$ cat config.mk
export PLATFORM = ihp-sg13g2
export DESIGN_NAME = ddram_avl_bridge_flat
export DESIGN_NICKNAME = d
export VERILOG_FILES = /design/src/rtl/ddram_pkg.sv /design/src/rtl/ddram_avl_bridge_if.sv /design/src/rtl/ddram_bridge_wdog.sv /design/src/rtl/ddram_avl_bridge.sv /design/src/flat_wrapper.sv
export SDC_FILE = /design/constraint.sdc
export NUM_CORES = 1
export LEC_CHECK = 0
export BUFFER_PORTS_ARGS = -buffer_cell sg13g2_buf_4
export CELL_PAD_IN_SITES_DETAIL_PLACEMENT = 0
export CELL_PAD_IN_SITES_GLOBAL_PLACEMENT = 1
export CORE_ASPECT_RATIO = 0.9
export CORE_MARGIN = 20
export CORE_UTILIZATION = 37
export CTS_CLUSTER_SIZE = 4
export DETAILED_ROUTE_END_ITERATION = 12
export GPL_TIMING_DRIVEN = 0
export MAX_ROUTING_LAYER = Metal4
export PLACE_DENSITY = 0.95
export SYNTH_ARGS = -nofsm -noshare
export SYNTH_HDL_FRONTEND = slang
export SYNTH_SLANG_ARGS = --single-unit
$ cat constraint.sdc
create_clock -name clk -period 2.6 [get_ports clk]
set_input_delay 0.52 -clock clk [delete_from_list [all_inputs] [get_ports clk]]
set_output_delay 0.52 -clock clk [all_outputs]
set_load 0.02 [all_outputs]
$ cat src/rtl/ddram_pkg.sv
// ddram_pkg: shared widths, FSM state type and helpers for the DDRAM Avalon bridge.
// Optional feature macro used by this codebase slice: DDRAM_BRIDGE_WDOG_EN.
package ddram_pkg;

    localparam int DDR_ADDR_W  = 29;
    localparam int DDR_DATA_W  = 64;
    localparam int DDR_BE_W    = 8;
    localparam int DDR_BURST_W = 8;

    typedef enum logic [1:0] {
        IDLE    = 2'd0,
        RD_CMD  = 2'd1,
        RD_DATA = 2'd2,
        WR_CMD  = 2'd3
    } ddr_bridge_state_t;

    // A zero-length burst is meaningless on Avalon; treat it as a single word.
    function automatic logic [DDR_BURST_W-1:0] burst_coerce(input logic [DDR_BURST_W-1:0] b);
        return (b == '0) ? DDR_BURST_W'(1) : b;
    endfunction

endpackage

$ cat src/rtl/ddram_avl_bridge_if.sv
// ddram_avl_bridge_if: arbiter-side dc_* request bus plus the MiSTer DDRAM Avalon pins.
// Handshakes: dc_rd_req / dc_wr_req are level requests held by the requestor until the
// matching dc_*_ack pulse; the ack is the cycle the Avalon command is taken
// (command asserted and DDRAM_BUSY low). dc_rd_data_valid pulses once per read word
// and has no back-pressure. DDRAM_RD / DDRAM_WE with address/data stay stable while
// DDRAM_BUSY (waitrequest) is high.
// The slave modport is the bridge view; master is the arbiter + memory view.
interface ddram_avl_bridge_if;
    import ddram_pkg::*;

    // arbiter side
    logic [DDR_ADDR_W-1:0]  dc_rd_addr;
    logic [DDR_BURST_W-1:0] dc_rd_burstcnt;
    logic                   dc_rd_req;
    logic                   dc_rd_ack;
    logic [DDR_DATA_W-1:0]  dc_rd_data;
    logic                   dc_rd_data_valid;
    logic [DDR_ADDR_W-1:0]  dc_wr_addr;
    logic [DDR_BURST_W-1:0] dc_wr_burstcnt;
    logic [DDR_DATA_W-1:0]  dc_wr_data;
    logic [DDR_BE_W-1:0]    dc_wr_be;
    logic                   dc_wr_req;
    logic                   dc_wr_ack;
    logic                   dc_wr_busy;

    // DDRAM Avalon side
    logic                   DDRAM_BUSY;
    logic [DDR_BURST_W-1:0] DDRAM_BURSTCNT;
    logic [DDR_ADDR_W-1:0]  DDRAM_ADDR;
    logic [DDR_DATA_W-1:0]  DDRAM_DOUT;
    logic                   DDRAM_DOUT_READY;
    logic                   DDRAM_RD;
    logic [DDR_DATA_W-1:0]  DDRAM_DIN;
    logic [DDR_BE_W-1:0]    DDRAM_BE;
    logic                   DDRAM_WE;

    modport slave (
        input  dc_rd_addr, dc_rd_burstcnt, dc_rd_req,
        input  dc_wr_addr, dc_wr_burstcnt, dc_wr_data, dc_wr_be, dc_wr_req,
        input  DDRAM_BUSY, DDRAM_DOUT, DDRAM_DOUT_READY,
        output dc_rd_ack, dc_rd_data, dc_rd_data_valid,
        output dc_wr_ack, dc_wr_busy,
        output DDRAM_BURSTCNT, DDRAM_ADDR, DDRAM_RD, DDRAM_DIN, DDRAM_BE, DDRAM_WE
    );

    modport master (
        output dc_rd_addr, dc_rd_burstcnt, dc_rd_req,
        output dc_wr_addr, dc_wr_burstcnt, dc_wr_data, dc_wr_be, dc_wr_req,
        output DDRAM_BUSY, DDRAM_DOUT, DDRAM_DOUT_READY,
        input  dc_rd_ack, dc_rd_data, dc_rd_data_valid,
        input  dc_wr_ack, dc_wr_busy,
        input  DDRAM_BURSTCNT, DDRAM_ADDR, DDRAM_RD, DDRAM_DIN, DDRAM_BE, DDRAM_WE
    );

endinterface

$ cat src/rtl/ddram_bridge_wdog.sv
// ddram_bridge_wdog: read-data watchdog for the DDRAM bridge (used under DDRAM_BRIDGE_WDOG_EN).
// Counts cycles spent waiting in RD_DATA without a returned word; the timeout pulse
// lands in the WDOG_CYCLES-th consecutive silent cycle and sets a sticky error.
module ddram_bridge_wdog #(
    parameter int unsigned WDOG_CYCLES = 4095
) (
    input  logic clk,
    input  logic reset,
    input  logic in_rd_data,
    input  logic rd_entry,
    input  logic dout_ready,
    output logic timeout,
    output logic err
);

    logic [15:0] count;

    assign timeout = in_rd_data && !dout_ready && (count == 16'(WDOG_CYCLES - 1));

    // Silence counter: cleared on entry, on each returned word and outside RD_DATA.
    always_ff @(posedge clk) begin
        if (reset) begin
            count <= '0;
        end else if (rd_entry || dout_ready || !in_rd_data) begin
            count <= '0;
        end else begin
            count <= count + 16'd1;
        end
    end

    // Sticky error flag, only reset clears it.
    always_ff @(posedge clk) begin
        if (reset) begin
            err <= 1'b0;
        end else if (timeout) begin
            err <= 1'b1;
        end
    end

endmodule

$ cat src/rtl/ddram_avl_bridge.sv
// ddram_avl_bridge: turns dc_* read/write requests into single Avalon-MM bursts on
// the MiSTer DDRAM port, one transaction in flight. Reads win over writes.
// Optional watchdog on read data: define DDRAM_BRIDGE_WDOG_EN.
module ddram_avl_bridge
    import ddram_pkg::*;
#(
    parameter int unsigned WDOG_CYCLES = 4095
) (
    input  logic              clk,
    input  logic              reset,
    ddram_avl_bridge_if.slave bus,
    output logic              err,
    output ddr_bridge_state_t state_dbg
);

    ddr_bridge_state_t      state;
    logic [DDR_BURST_W-1:0] remain;
    logic                   ddram_rd_q;
    logic                   ddram_we_q;
    logic [DDR_ADDR_W-1:0]  ddram_addr_q;
    logic [DDR_DATA_W-1:0]  ddram_din_q;
    logic [DDR_BE_W-1:0]    ddram_be_q;
    logic [DDR_BURST_W-1:0] ddram_burstcnt_q;

    logic rd_cmd_taken;
    logic wr_cmd_taken;
    logic wdog_timeout;

    assign rd_cmd_taken = (state == RD_CMD) && !bus.DDRAM_BUSY;
    assign wr_cmd_taken = (state == WR_CMD) && !bus.DDRAM_BUSY;

    // Acks are combinational so the requestor sees them in the command-accept cycle.
    assign bus.dc_rd_ack        = rd_cmd_taken;
    assign bus.dc_wr_ack        = wr_cmd_taken;
    assign bus.dc_rd_data       = bus.DDRAM_DOUT;
    assign bus.dc_rd_data_valid = bus.DDRAM_DOUT_READY && (state == RD_DATA);
    assign bus.dc_wr_busy       = (state != IDLE);

    assign bus.DDRAM_RD       = ddram_rd_q;
    assign bus.DDRAM_WE       = ddram_we_q;
    assign bus.DDRAM_ADDR     = ddram_addr_q;
    assign bus.DDRAM_DIN      = ddram_din_q;
    assign bus.DDRAM_BE       = ddram_be_q;
    assign bus.DDRAM_BURSTCNT = ddram_burstcnt_q;

    assign state_dbg = state;

    // Writes are always single-word, so the requested write burst length is dropped.
    logic unused_wr_burstcnt;
    assign unused_wr_burstcnt = ^bus.dc_wr_burstcnt;

`ifdef DDRAM_BRIDGE_WDOG_EN
    ddram_bridge_wdog #(
        .WDOG_CYCLES (WDOG_CYCLES)
    ) u_wdog (
        .clk        (clk),
        .reset      (reset),
        .in_rd_data (state == RD_DATA),
        .rd_entry   (rd_cmd_taken),
        .dout_ready (bus.DDRAM_DOUT_READY),
        .timeout    (wdog_timeout),
        .err        (err)
    );
`else
    // Without the watchdog RD_DATA waits forever and no error can be raised.
    // The limit stays a parameter so both builds share one instantiation.
    logic [15:0] unused_wdog_cycles;
    assign unused_wdog_cycles = 16'(WDOG_CYCLES);
    assign wdog_timeout       = 1'b0;
    assign err                = 1'b0;
`endif

    // Main FSM: latches the request, drives the Avalon command and tracks the burst.
    always_ff @(posedge clk) begin
        if (reset) begin
            state            <= IDLE;
            remain           <= '0;
            ddram_rd_q       <= 1'b0;
            ddram_we_q       <= 1'b0;
            ddram_addr_q     <= '0;
            ddram_din_q      <= '0;
            ddram_be_q       <= '0;
            ddram_burstcnt_q <= DDR_BURST_W'(1);
        end else begin
            case (state)
                IDLE: begin
                    if (bus.dc_rd_req) begin
                        ddram_addr_q     <= bus.dc_rd_addr;
                        ddram_burstcnt_q <= burst_coerce(bus.dc_rd_burstcnt);
                        remain           <= burst_coerce(bus.dc_rd_burstcnt);
                        ddram_rd_q       <= 1'b1;
                        state            <= RD_CMD;
                    end else if (bus.dc_wr_req) begin
                        ddram_addr_q     <= bus.dc_wr_addr;
                        ddram_din_q      <= bus.dc_wr_data;
                        ddram_be_q       <= bus.dc_wr_be;
                        ddram_burstcnt_q <= DDR_BURST_W'(1);
                        ddram_we_q       <= 1'b1;
                        state            <= WR_CMD;
                    end
                end
                RD_CMD: begin
                    if (!bus.DDRAM_BUSY) begin
                        ddram_rd_q <= 1'b0;
                        state      <= RD_DATA;
                    end
                end
                RD_DATA: begin
                    if (wdog_timeout) begin
                        // Abandon the burst; missing words are not fabricated.
                        state <= IDLE;
                    end else if (bus.DDRAM_DOUT_READY) begin
                        remain <= remain - DDR_BURST_W'(1);
                        if (remain == DDR_BURST_W'(1)) begin
                            state <= IDLE;
                        end
                    end
                end
                WR_CMD: begin
                    if (!bus.DDRAM_BUSY) begin
                        ddram_we_q <= 1'b0;
                        state      <= IDLE;
                    end
                end
                default: state <= IDLE;
            endcase
        end
    end

endmodule

$ cat src/flat_wrapper.sv
// flat-port wrapper written by rule: the top's interface ports become plain ports
module ddram_avl_bridge_flat import ddram_pkg::*;
#(
    parameter int unsigned WDOG_CYCLES = 4095
)
  (clk, reset, err, state_dbg, bus_dc_rd_addr, bus_dc_rd_burstcnt, bus_dc_rd_req, bus_dc_wr_addr, bus_dc_wr_burstcnt, bus_dc_wr_data, bus_dc_wr_be, bus_dc_wr_req, bus_DDRAM_BUSY, bus_DDRAM_DOUT, bus_DDRAM_DOUT_READY, bus_dc_rd_ack, bus_dc_rd_data, bus_dc_rd_data_valid, bus_dc_wr_ack, bus_dc_wr_busy, bus_DDRAM_BURSTCNT, bus_DDRAM_ADDR, bus_DDRAM_RD, bus_DDRAM_DIN, bus_DDRAM_BE, bus_DDRAM_WE);
  ddram_avl_bridge_if bus_i ();
  input  logic clk;
  input  logic reset;
  output logic err;
  output ddr_bridge_state_t state_dbg;
  input wire logic [$bits(bus_i.dc_rd_addr)-1:0] bus_dc_rd_addr;
  input wire logic [$bits(bus_i.dc_rd_burstcnt)-1:0] bus_dc_rd_burstcnt;
  input wire logic [$bits(bus_i.dc_rd_req)-1:0] bus_dc_rd_req;
  input wire logic [$bits(bus_i.dc_wr_addr)-1:0] bus_dc_wr_addr;
  input wire logic [$bits(bus_i.dc_wr_burstcnt)-1:0] bus_dc_wr_burstcnt;
  input wire logic [$bits(bus_i.dc_wr_data)-1:0] bus_dc_wr_data;
  input wire logic [$bits(bus_i.dc_wr_be)-1:0] bus_dc_wr_be;
  input wire logic [$bits(bus_i.dc_wr_req)-1:0] bus_dc_wr_req;
  input wire logic [$bits(bus_i.DDRAM_BUSY)-1:0] bus_DDRAM_BUSY;
  input wire logic [$bits(bus_i.DDRAM_DOUT)-1:0] bus_DDRAM_DOUT;
  input wire logic [$bits(bus_i.DDRAM_DOUT_READY)-1:0] bus_DDRAM_DOUT_READY;
  output wire logic [$bits(bus_i.dc_rd_ack)-1:0] bus_dc_rd_ack;
  output wire logic [$bits(bus_i.dc_rd_data)-1:0] bus_dc_rd_data;
  output wire logic [$bits(bus_i.dc_rd_data_valid)-1:0] bus_dc_rd_data_valid;
  output wire logic [$bits(bus_i.dc_wr_ack)-1:0] bus_dc_wr_ack;
  output wire logic [$bits(bus_i.dc_wr_busy)-1:0] bus_dc_wr_busy;
  output wire logic [$bits(bus_i.DDRAM_BURSTCNT)-1:0] bus_DDRAM_BURSTCNT;
  output wire logic [$bits(bus_i.DDRAM_ADDR)-1:0] bus_DDRAM_ADDR;
  output wire logic [$bits(bus_i.DDRAM_RD)-1:0] bus_DDRAM_RD;
  output wire logic [$bits(bus_i.DDRAM_DIN)-1:0] bus_DDRAM_DIN;
  output wire logic [$bits(bus_i.DDRAM_BE)-1:0] bus_DDRAM_BE;
  output wire logic [$bits(bus_i.DDRAM_WE)-1:0] bus_DDRAM_WE;
  assign bus_i.dc_rd_addr = bus_dc_rd_addr;
  assign bus_i.dc_rd_burstcnt = bus_dc_rd_burstcnt;
  assign bus_i.dc_rd_req = bus_dc_rd_req;
  assign bus_i.dc_wr_addr = bus_dc_wr_addr;
  assign bus_i.dc_wr_burstcnt = bus_dc_wr_burstcnt;
  assign bus_i.dc_wr_data = bus_dc_wr_data;
  assign bus_i.dc_wr_be = bus_dc_wr_be;
  assign bus_i.dc_wr_req = bus_dc_wr_req;
  assign bus_i.DDRAM_BUSY = bus_DDRAM_BUSY;
  assign bus_i.DDRAM_DOUT = bus_DDRAM_DOUT;
  assign bus_i.DDRAM_DOUT_READY = bus_DDRAM_DOUT_READY;
  assign bus_dc_rd_ack = bus_i.dc_rd_ack;
  assign bus_dc_rd_data = bus_i.dc_rd_data;
  assign bus_dc_rd_data_valid = bus_i.dc_rd_data_valid;
  assign bus_dc_wr_ack = bus_i.dc_wr_ack;
  assign bus_dc_wr_busy = bus_i.dc_wr_busy;
  assign bus_DDRAM_BURSTCNT = bus_i.DDRAM_BURSTCNT;
  assign bus_DDRAM_ADDR = bus_i.DDRAM_ADDR;
  assign bus_DDRAM_RD = bus_i.DDRAM_RD;
  assign bus_DDRAM_DIN = bus_i.DDRAM_DIN;
  assign bus_DDRAM_BE = bus_i.DDRAM_BE;
  assign bus_DDRAM_WE = bus_i.DDRAM_WE;
  ddram_avl_bridge #(.WDOG_CYCLES(WDOG_CYCLES)) u_core (.clk(clk), .reset(reset), .bus(bus_i), .err(err), .state_dbg(state_dbg));
endmodule
==> impl_metrics.py, run 1 <==
metrics = {
    "run_status": {
        "status": "finished, violations left",
        "violations": "fanout limit",
    },
    "place": {
        "dp_hpwl_microns": 30000,
        "numPortBuffers": 322,
        "gp_congestion": 0.738,
    },
    "yosys": {
        "yosysUniqueCellTypes": 30,
        "synth_cells": 675,
        "synth_top_area_frac": 0.531,
        "ys_ff_latch": 121,
        "syn-cell-area_sq_mm": 0.0112,
        "synth_seq_area_share": 0.531,
        "synth_top_cell_by_area": "dfrbpq_1",
        "synth_area_leaders": "dfrbpq_1 53%, nand2_1 9.6%, a21oi_1 6.8%, buf_1 5.1%, mux2_1 5.0%",
        "postSynthAreaPerCell_sq_um": 16.5,
        "yosysWarnings": 1,
    },
    "timing": {
        "tns_ns": 0,
        "rsz0062_at_grt": "false",
        "setup_viol": 0,
        "fmax_mhz": 494,
        "finClkSkew_ns": 0.00696,
        "slew_headroom": 0.857,
        "drv_fanout": 1,
        "period_minus_slack_ns": 2.02,
        "tightest_slew_ns": 0.359,
        "finalHoldViolCount": 0,
        "timing.hold.ws_ns": 0.298,
        "maxSlewViolCount": 0,
        "min_period_over_period": 0.779,
    },
    "setup_path": {
        "crit_path_end_kind": "output pin",
        "worstPathArrival_ns": 1.50,
        "setup.worst_path.start_class": "flip-flop",
        "slowest_stage": "dfrbpq_1",
        "critPathMaxStageDelay_ns": 0.20,
        "critPathRequiredTime_ns": 2.08,
        "critPathMaxFanout": 8,
        "critPathTopFamily": "buffers and inverters",
        "crit_top_cell": "buf_4",
        "crit_buf_inv": 6,
        "worstPathCellList": "buf_8 -> buf_1 -> nand2b_1 -> buf_4 -> buf_4 -> buf_1 -> nor2_1 -> buf_4",
        "path_class": "flip-flop to output pin",
    },
    "die": {
        "io_pins": 398,
        "die_y_microns": 205,
        "taps": 0,
        "dieArea_sq_mm": 0.0457,
        "start_util": 0.385,
        "core_sq_mm": 0.0290,
        "fp-row-count": 42,
        "die_w_microns": 223,
    },
    "grt": {
        "grt_overflow_total": 0,
        "track_usage": 0.139,
        "grt_max_degree": 17,
        "metal2_usage": 0.254,
        "grtUsagemetal3": 0.159,
        "grt_pass1_vias": 6486,
        "busiest_layer": "Metal2",
        "grt_pass1_wl_microns": 50900,
        "antenna_found_initial": 0,
        "gr-usage-metal4": 0,
    },
    "cts": {
        "cts_buffers": 49,
        "cts_resized": 0,
        "cts_sinks": 121,
        "clock_path_buffers": 3,
        "cts-root-buf": "buf_8",
        "cts_tree": "done",
        "clk_pin_slew_ns": 0.02,
        "cts_setup_buffers": 0,
        "ctsHoldBuffers": 0,
        "worstSkewPairLatency_ns": 0.37,
        "htree_num_levels": 5,
    },
    "drt": {
        "viasPerCell": 4.89,
        "drt-total-wl_microns": 35500,
        "vias": 5951,
        "ant_nets": 0,
        "drc": 0,
        "wl_per_cell_microns": 29.2,
        "drt_iter0_markers": 189,
        "dr.pass1.iters": 4,
    },
    "power": {
        "leakagePower_nw": 827,
        "power_density_mw_per_mm2": 344,
        "ir_worst_vdd_v": 0.00683,
    },
    "run": {
        "drv_cap": 0,
    },
    "finish": {
        "final_common_cell": "buf_4",
        "num-nets-final": 1427,
        "layout-drive-gt1-share": 0.348,
        "antenna_cells": 0,
        "mostFrequentLayoutCells": "332 x buf_4, 148 x nand2_1, 122 x buf_1, 121 x dfrbpq_1, 121 x tiehi",
        "area_growth_pct": 66.2,
    },
    "worst_hold_path": {
        "holdCritPathClass": "flip-flop to flip-flop",
    },
}
layer usage:
layer,wire [microns],up-vias,part of all wire
Metal5,0,-,0
Metal4,190,0,0.0054
Metal3,15100,42,0.43
Metal2,20100,2696,0.57
Metal1,-,3213,-
logic make-up (layout without fill, tap and decap cells):
family	Yosys count	count (layout)	synth area share
and+or+nand+nor	283	283	0.206
DFF	121	121	0.531
muxes	31	31	0.0504
other	2	122	0.00130
AOI/OAI and AO/OA	111	111	0.0935
buffers and inverters	127	548	0.118
tightest hold or removal path, stage by stage (launching register included):
cell      delay, ns
dfrbpq_1       0.17
nand2_1        0.03
a21oi_1        0.05
synthesized netlist by cell type, drive strengths merged:
master	count
nand2	148
dfrbpq	121
buf	116
a21oi	84
nor2	75
nor3	35
mux2	31
o21ai	14
inv	11
a22oi	8
nor4	6
nand2b	5
and2	4
nor2b	4
a221oi	3
a21o	2
or4	2
nand3	1
nand3b	1
nand4	1
or3	1
tiehi	1
tielo	1
metrics by stage:
stage / util / cells / instance area (sq um) / setup WS [ns] / total power, mW
after CTS: 0.640 / 1216 / 18600 / 0.579 / 6.41
after global placement: 0.576 / 1117 / 16700 / 1.01 / 3.78
after floorplan: - / 795 / 12000 / 1.27 / 3.32
final: 0.640 / 1216 / 18600 / 0.575 / 6.39
after detailed placement: 0.586 / 1160 / 17000 / 0.614 / 3.84
after global routing: 0.640 / 1216 / 18600 / 0.487 / 6.60
flip-flops by register name, summed over array words and instances, names as in the netlist:
signal and count:
u_core.bus.DDRAM_BE 8, u_core.bus.DDRAM_ADDR 29, u_core.bus.DDRAM_DIN 64, u_core.bus.DDRAM_RD 1
u_core.bus.DDRAM_BURSTCNT 8, u_core.bus.DDRAM_WE 1, u_core.state_dbg 2, u_core.remain 8
where the power goes:
part / internal (mW) / switching [mW] / total, mW
Clock: 1.83 / 0.744 / 2.57
Sequential: 2.73 / 0.0587 / 2.79
Combinational: 0.523 / 0.505 / 1.03
path summary, 6_finish.rpt:
kind,from,cells after the start,end,slack (ns)
worst min-delay path,u_core.bus.DDRAM_DIN[12],2,u_core.bus.DDRAM_DIN[12],0.30
worst min register to register,u_core.bus.DDRAM_DIN[12],2,u_core.bus.DDRAM_DIN[12],0.30
worst max register to register,u_core.state_dbg[0],11,u_core.bus.DDRAM_DIN[5],0.81
worst max-delay path,u_core.state_dbg[0],8,bus_dc_rd_data_valid,0.58
area by class of cell:
cell class                 count  area, sq um
buffer                       116         1250
clock buffer                  49         1500
clock inverter                 7         38.1
fill                        1469        10500
inverter                      11         59.9
multi-input combinational    425         3910
sequential                   121         5930
tie                          122          885
timing repair buffer         365         4990
Power figures use the tool's default switching activity.
==> run 2, diff against run 1 <==
--- a/config.mk
+++ b/config.mk
@@ -10,12 +10,12 @@
 export CELL_PAD_IN_SITES_GLOBAL_PLACEMENT = 1
 export CORE_ASPECT_RATIO = 0.9
 export CORE_MARGIN = 20
-export CORE_UTILIZATION = 37
+export CORE_UTILIZATION = 31
 export CTS_CLUSTER_SIZE = 4
 export DETAILED_ROUTE_END_ITERATION = 12
 export GPL_TIMING_DRIVEN = 0
 export MAX_ROUTING_LAYER = Metal4
-export PLACE_DENSITY = 0.95
+export PLACE_DENSITY = 0.86
 export SYNTH_ARGS = -nofsm -noshare
 export SYNTH_HDL_FRONTEND = slang
 export SYNTH_SLANG_ARGS = --single-unit
==> constraint.sdc (replaced) <==
create_clock -name clk -period 1.6 [get_ports clk]
set_input_delay 0.32 -clock clk [delete_from_list [all_inputs] [get_ports clk]]
set_output_delay 0.32 -clock clk [all_outputs]
set_load 0.02 [all_outputs]
==> run 2 against run 1 <==
Effect of this change: the flow still finishes with violations (fanout limit); first-iteration DRC count fell by 16%; sequential share of layout area fell by 0.17 points; global-route usage fell by 1.5 points; final cell count rose by 0.33%; wire length rose by 1.6%; clock-buffer cell count did not move; combinational power rose by 65%; critical endpoint unchanged; largest cell class unchanged.
==> impl_metrics.py, run 2 (same netlist as run 1, synthesis figures left out) <==
metrics = {
    "setup_path": {
        "rrSetupSlack_ns": 0.12,
        "critPathTopFamily": "buffers and inverters",
        "path_class": "flip-flop to output pin",
        "worstPathCellList": "buf_16 -> nand2b_1 -> buf_8 -> buf_4 -> buf_8 -> nor2_2 -> buf_8",
        "crit_top_cell": "buf_8",
        "setup.worst_path.start_class": "flip-flop",
        "ff2ff_path_depth": 9,
        "critPathRequiredTime_ns": 1.28,
        "rr_endpoint": "u_core.bus.DDRAM_ADDR[12]",
        "r2r-start": "u_core.state_dbg[1]",
        "critPathMaxFanout": 8,
        "worstPathArrival_ns": 1.18,
        "slowest_stage": "dfrbpq_2",
        "crit_buf_inv": 5,
        "crit_path_end_kind": "output pin",
        "critPathMaxStageDelay_ns": 0.20,
    },
    "die": {
        "taps": 0,
        "fp-row-count": 46,
        "die_w_microns": 240,
        "die_y_microns": 220,
        "start_util": 0.322,
        "io_pins": 398,
        "core_sq_mm": 0.0347,
        "dieArea_sq_mm": 0.0528,
    },
    "finish": {
        "multi_input_area_sq_mm": 0.00392,
        "layout-drive-gt1-share": 0.352,
        "fillers": 1993,
        "fin_util": 0.538,
        "largest_register_ffs": 64,
        "design_area_sq_mm": 0.0187,
        "final_common_cell": "buf_4",
        "fin_cells": 1220,
        "num-nets-final": 1431,
        "mostFrequentLayoutCells": "331 x buf_4, 148 x nand2_1, 123 x buf_1, 121 x tiehi, 120 x dfrbpq_1",
        "seq_area_sq_mm": 0.00593,
        "antenna_cells": 0,
        "area_growth_pct": 67.2,
    },
    "power": {
        "switching_share": 0.205,
        "intPower_mw": 8.28,
        "power_density_mw_per_mm2": 558,
        "ir_worst_vdd_v": 0.0188,
        "p_clk_frac": 0.402,
        "p_seq_frac": 0.435,
        "switchingPower_mw": 2.14,
        "power_frac_comb": 0.163,
        "leakagePower_nw": 1150,
        "total_power_mw": 10.4,
    },
    "timing": {
        "fmax_mhz": 664,
        "tns_ns": 0,
        "rsz0062_at_grt": "false",
        "setup_viol": 0,
        "finClkSkew_ns": 0.00832,
        "setup_slack_ns": 0.0950,
        "drv_fanout": 1,
        "timing.hold.ws_ns": 0.120,
        "maxSlewViolCount": 0,
        "slew_headroom": 0.890,
        "finalHoldViolCount": 0,
        "period_minus_slack_ns": 1.50,
        "min_period_over_period": 0.941,
        "tightest_slew_ns": 0.277,
    },
    "grt": {
        "grt_max_degree": 17,
        "antenna_found_initial": 0,
        "track_usage": 0.124,
        "grt_pass1_vias": 6607,
        "grt_pass1_wl_microns": 51800,
        "grt_overflow_total": 0,
    },
    "cts": {
        "htree_num_levels": 5,
        "clock_path_buffers": 3,
        "cts-root-buf": "buf_8",
        "worstSkewPairLatency_ns": 0.37,
        "cts_buffers": 49,
        "clk_pin_slew_ns": 0.03,
        "cts_sinks": 121,
        "cts_tree": "done",
    },
    "place": {
        "dp_hpwl_microns": 30500,
        "gp_congestion": 0.741,
        "place_ws_ns": -0.272,
        "dp.cells": 1160,
        "placed_area_sq_mm": 0.0170,
        "numPortBuffers": 322,
    },
    "drt": {
        "drc": 0,
        "ant_nets": 0,
        "metal2_length_microns": 20300,
        "wl_per_cell_microns": 29.5,
        "dr.pass1.iters": 4,
        "drt_iter0_markers": 158,
        "drt-total-wl_microns": 36000,
        "wl_metal3_microns": 15500,
        "vias": 5988,
        "viasPerCell": 4.91,
        "wl_metal4_microns": 275,
        "maxUsedRoutingLayer": "Metal4",
    },
    "run": {
        "drv_cap": 0,
    },
    "worst_hold_path": {
        "min_to": "u_core.bus.DDRAM_DIN[4]",
        "holdCritPathClass": "input pin to flip-flop",
        "hold-path-cell-count": 3,
        "min-delay-start": "bus_dc_wr_data[4]",
    },
    "run_status": {
        "status": "finished, violations left",
        "violations": "fanout limit",
    },
}
run 2: cell count changes in the layout (fill, tap and decap cells not counted), sizes merged:
cell | before | now
buf | 530 | 534
run 2: what timing repair did:
action,in CTS,in global routing
setup endpoints to repair,78,55
setup buffers,0,5
hold buffers,0,0
gates resized for setup,11,4
pin swaps,0,1
run 2: power groups by stage:
stage / Combinational, mW / Sequential (mW) / Clock [mW]
6_report: 1.70 / 4.53 / 4.19
5_1_grt: 1.84 / 4.55 / 4.41
4_1_cts: 1.70 / 4.53 / 4.24
3_3_place_gp: 1.61 / 4.55 / 0
2_1_floorplan: 0.727 / 4.66 / 0
3_5_place_dp: 1.68 / 4.56 / 0
run 2: layout make-up:
type                    count  share of cell area
multi-input cells         425               0.210
inverters                  11             0.00321
clock buffers              49              0.0806
clock inverters             7             0.00204
repair buffers            370               0.273
tie cells                 122              0.0474
flip-flops and latches    121               0.318
plain buffers             115              0.0664
run 2: worst min-delay path, cell delays in order:
cell and delay, ns:
buf_4 0.06, nand2_1 0.03, a21oi_1 0.05
run 2: per-layer routing:
layer,GRT usage,up-vias
Metal5,-,-
Metal4,0,0
Metal3,0.143,35
Metal2,0.223,2730
Metal1,-,3223
run 2: how the worst max path moves through the flow:
stage | start | endpoint | slack, ns | cells after the start
after global placement | bus_DDRAM_BUSY | bus_dc_wr_ack | 0.35 | 4
after floorplan | u_core.state_dbg[0] | bus_dc_rd_data_valid | 0.55 | 5
after detailed placement | u_core.state_dbg[0] | u_core.bus.DDRAM_DIN[44] | -0.27 | 9
after global routing | u_core.state_dbg[1] | bus_dc_rd_data_valid | 0.009 | 7
after CTS | u_core.state_dbg[0] | bus_dc_rd_data_valid | 0.005 | 8
final | u_core.state_dbg[0] | bus_dc_rd_data_valid | 0.1 | 7
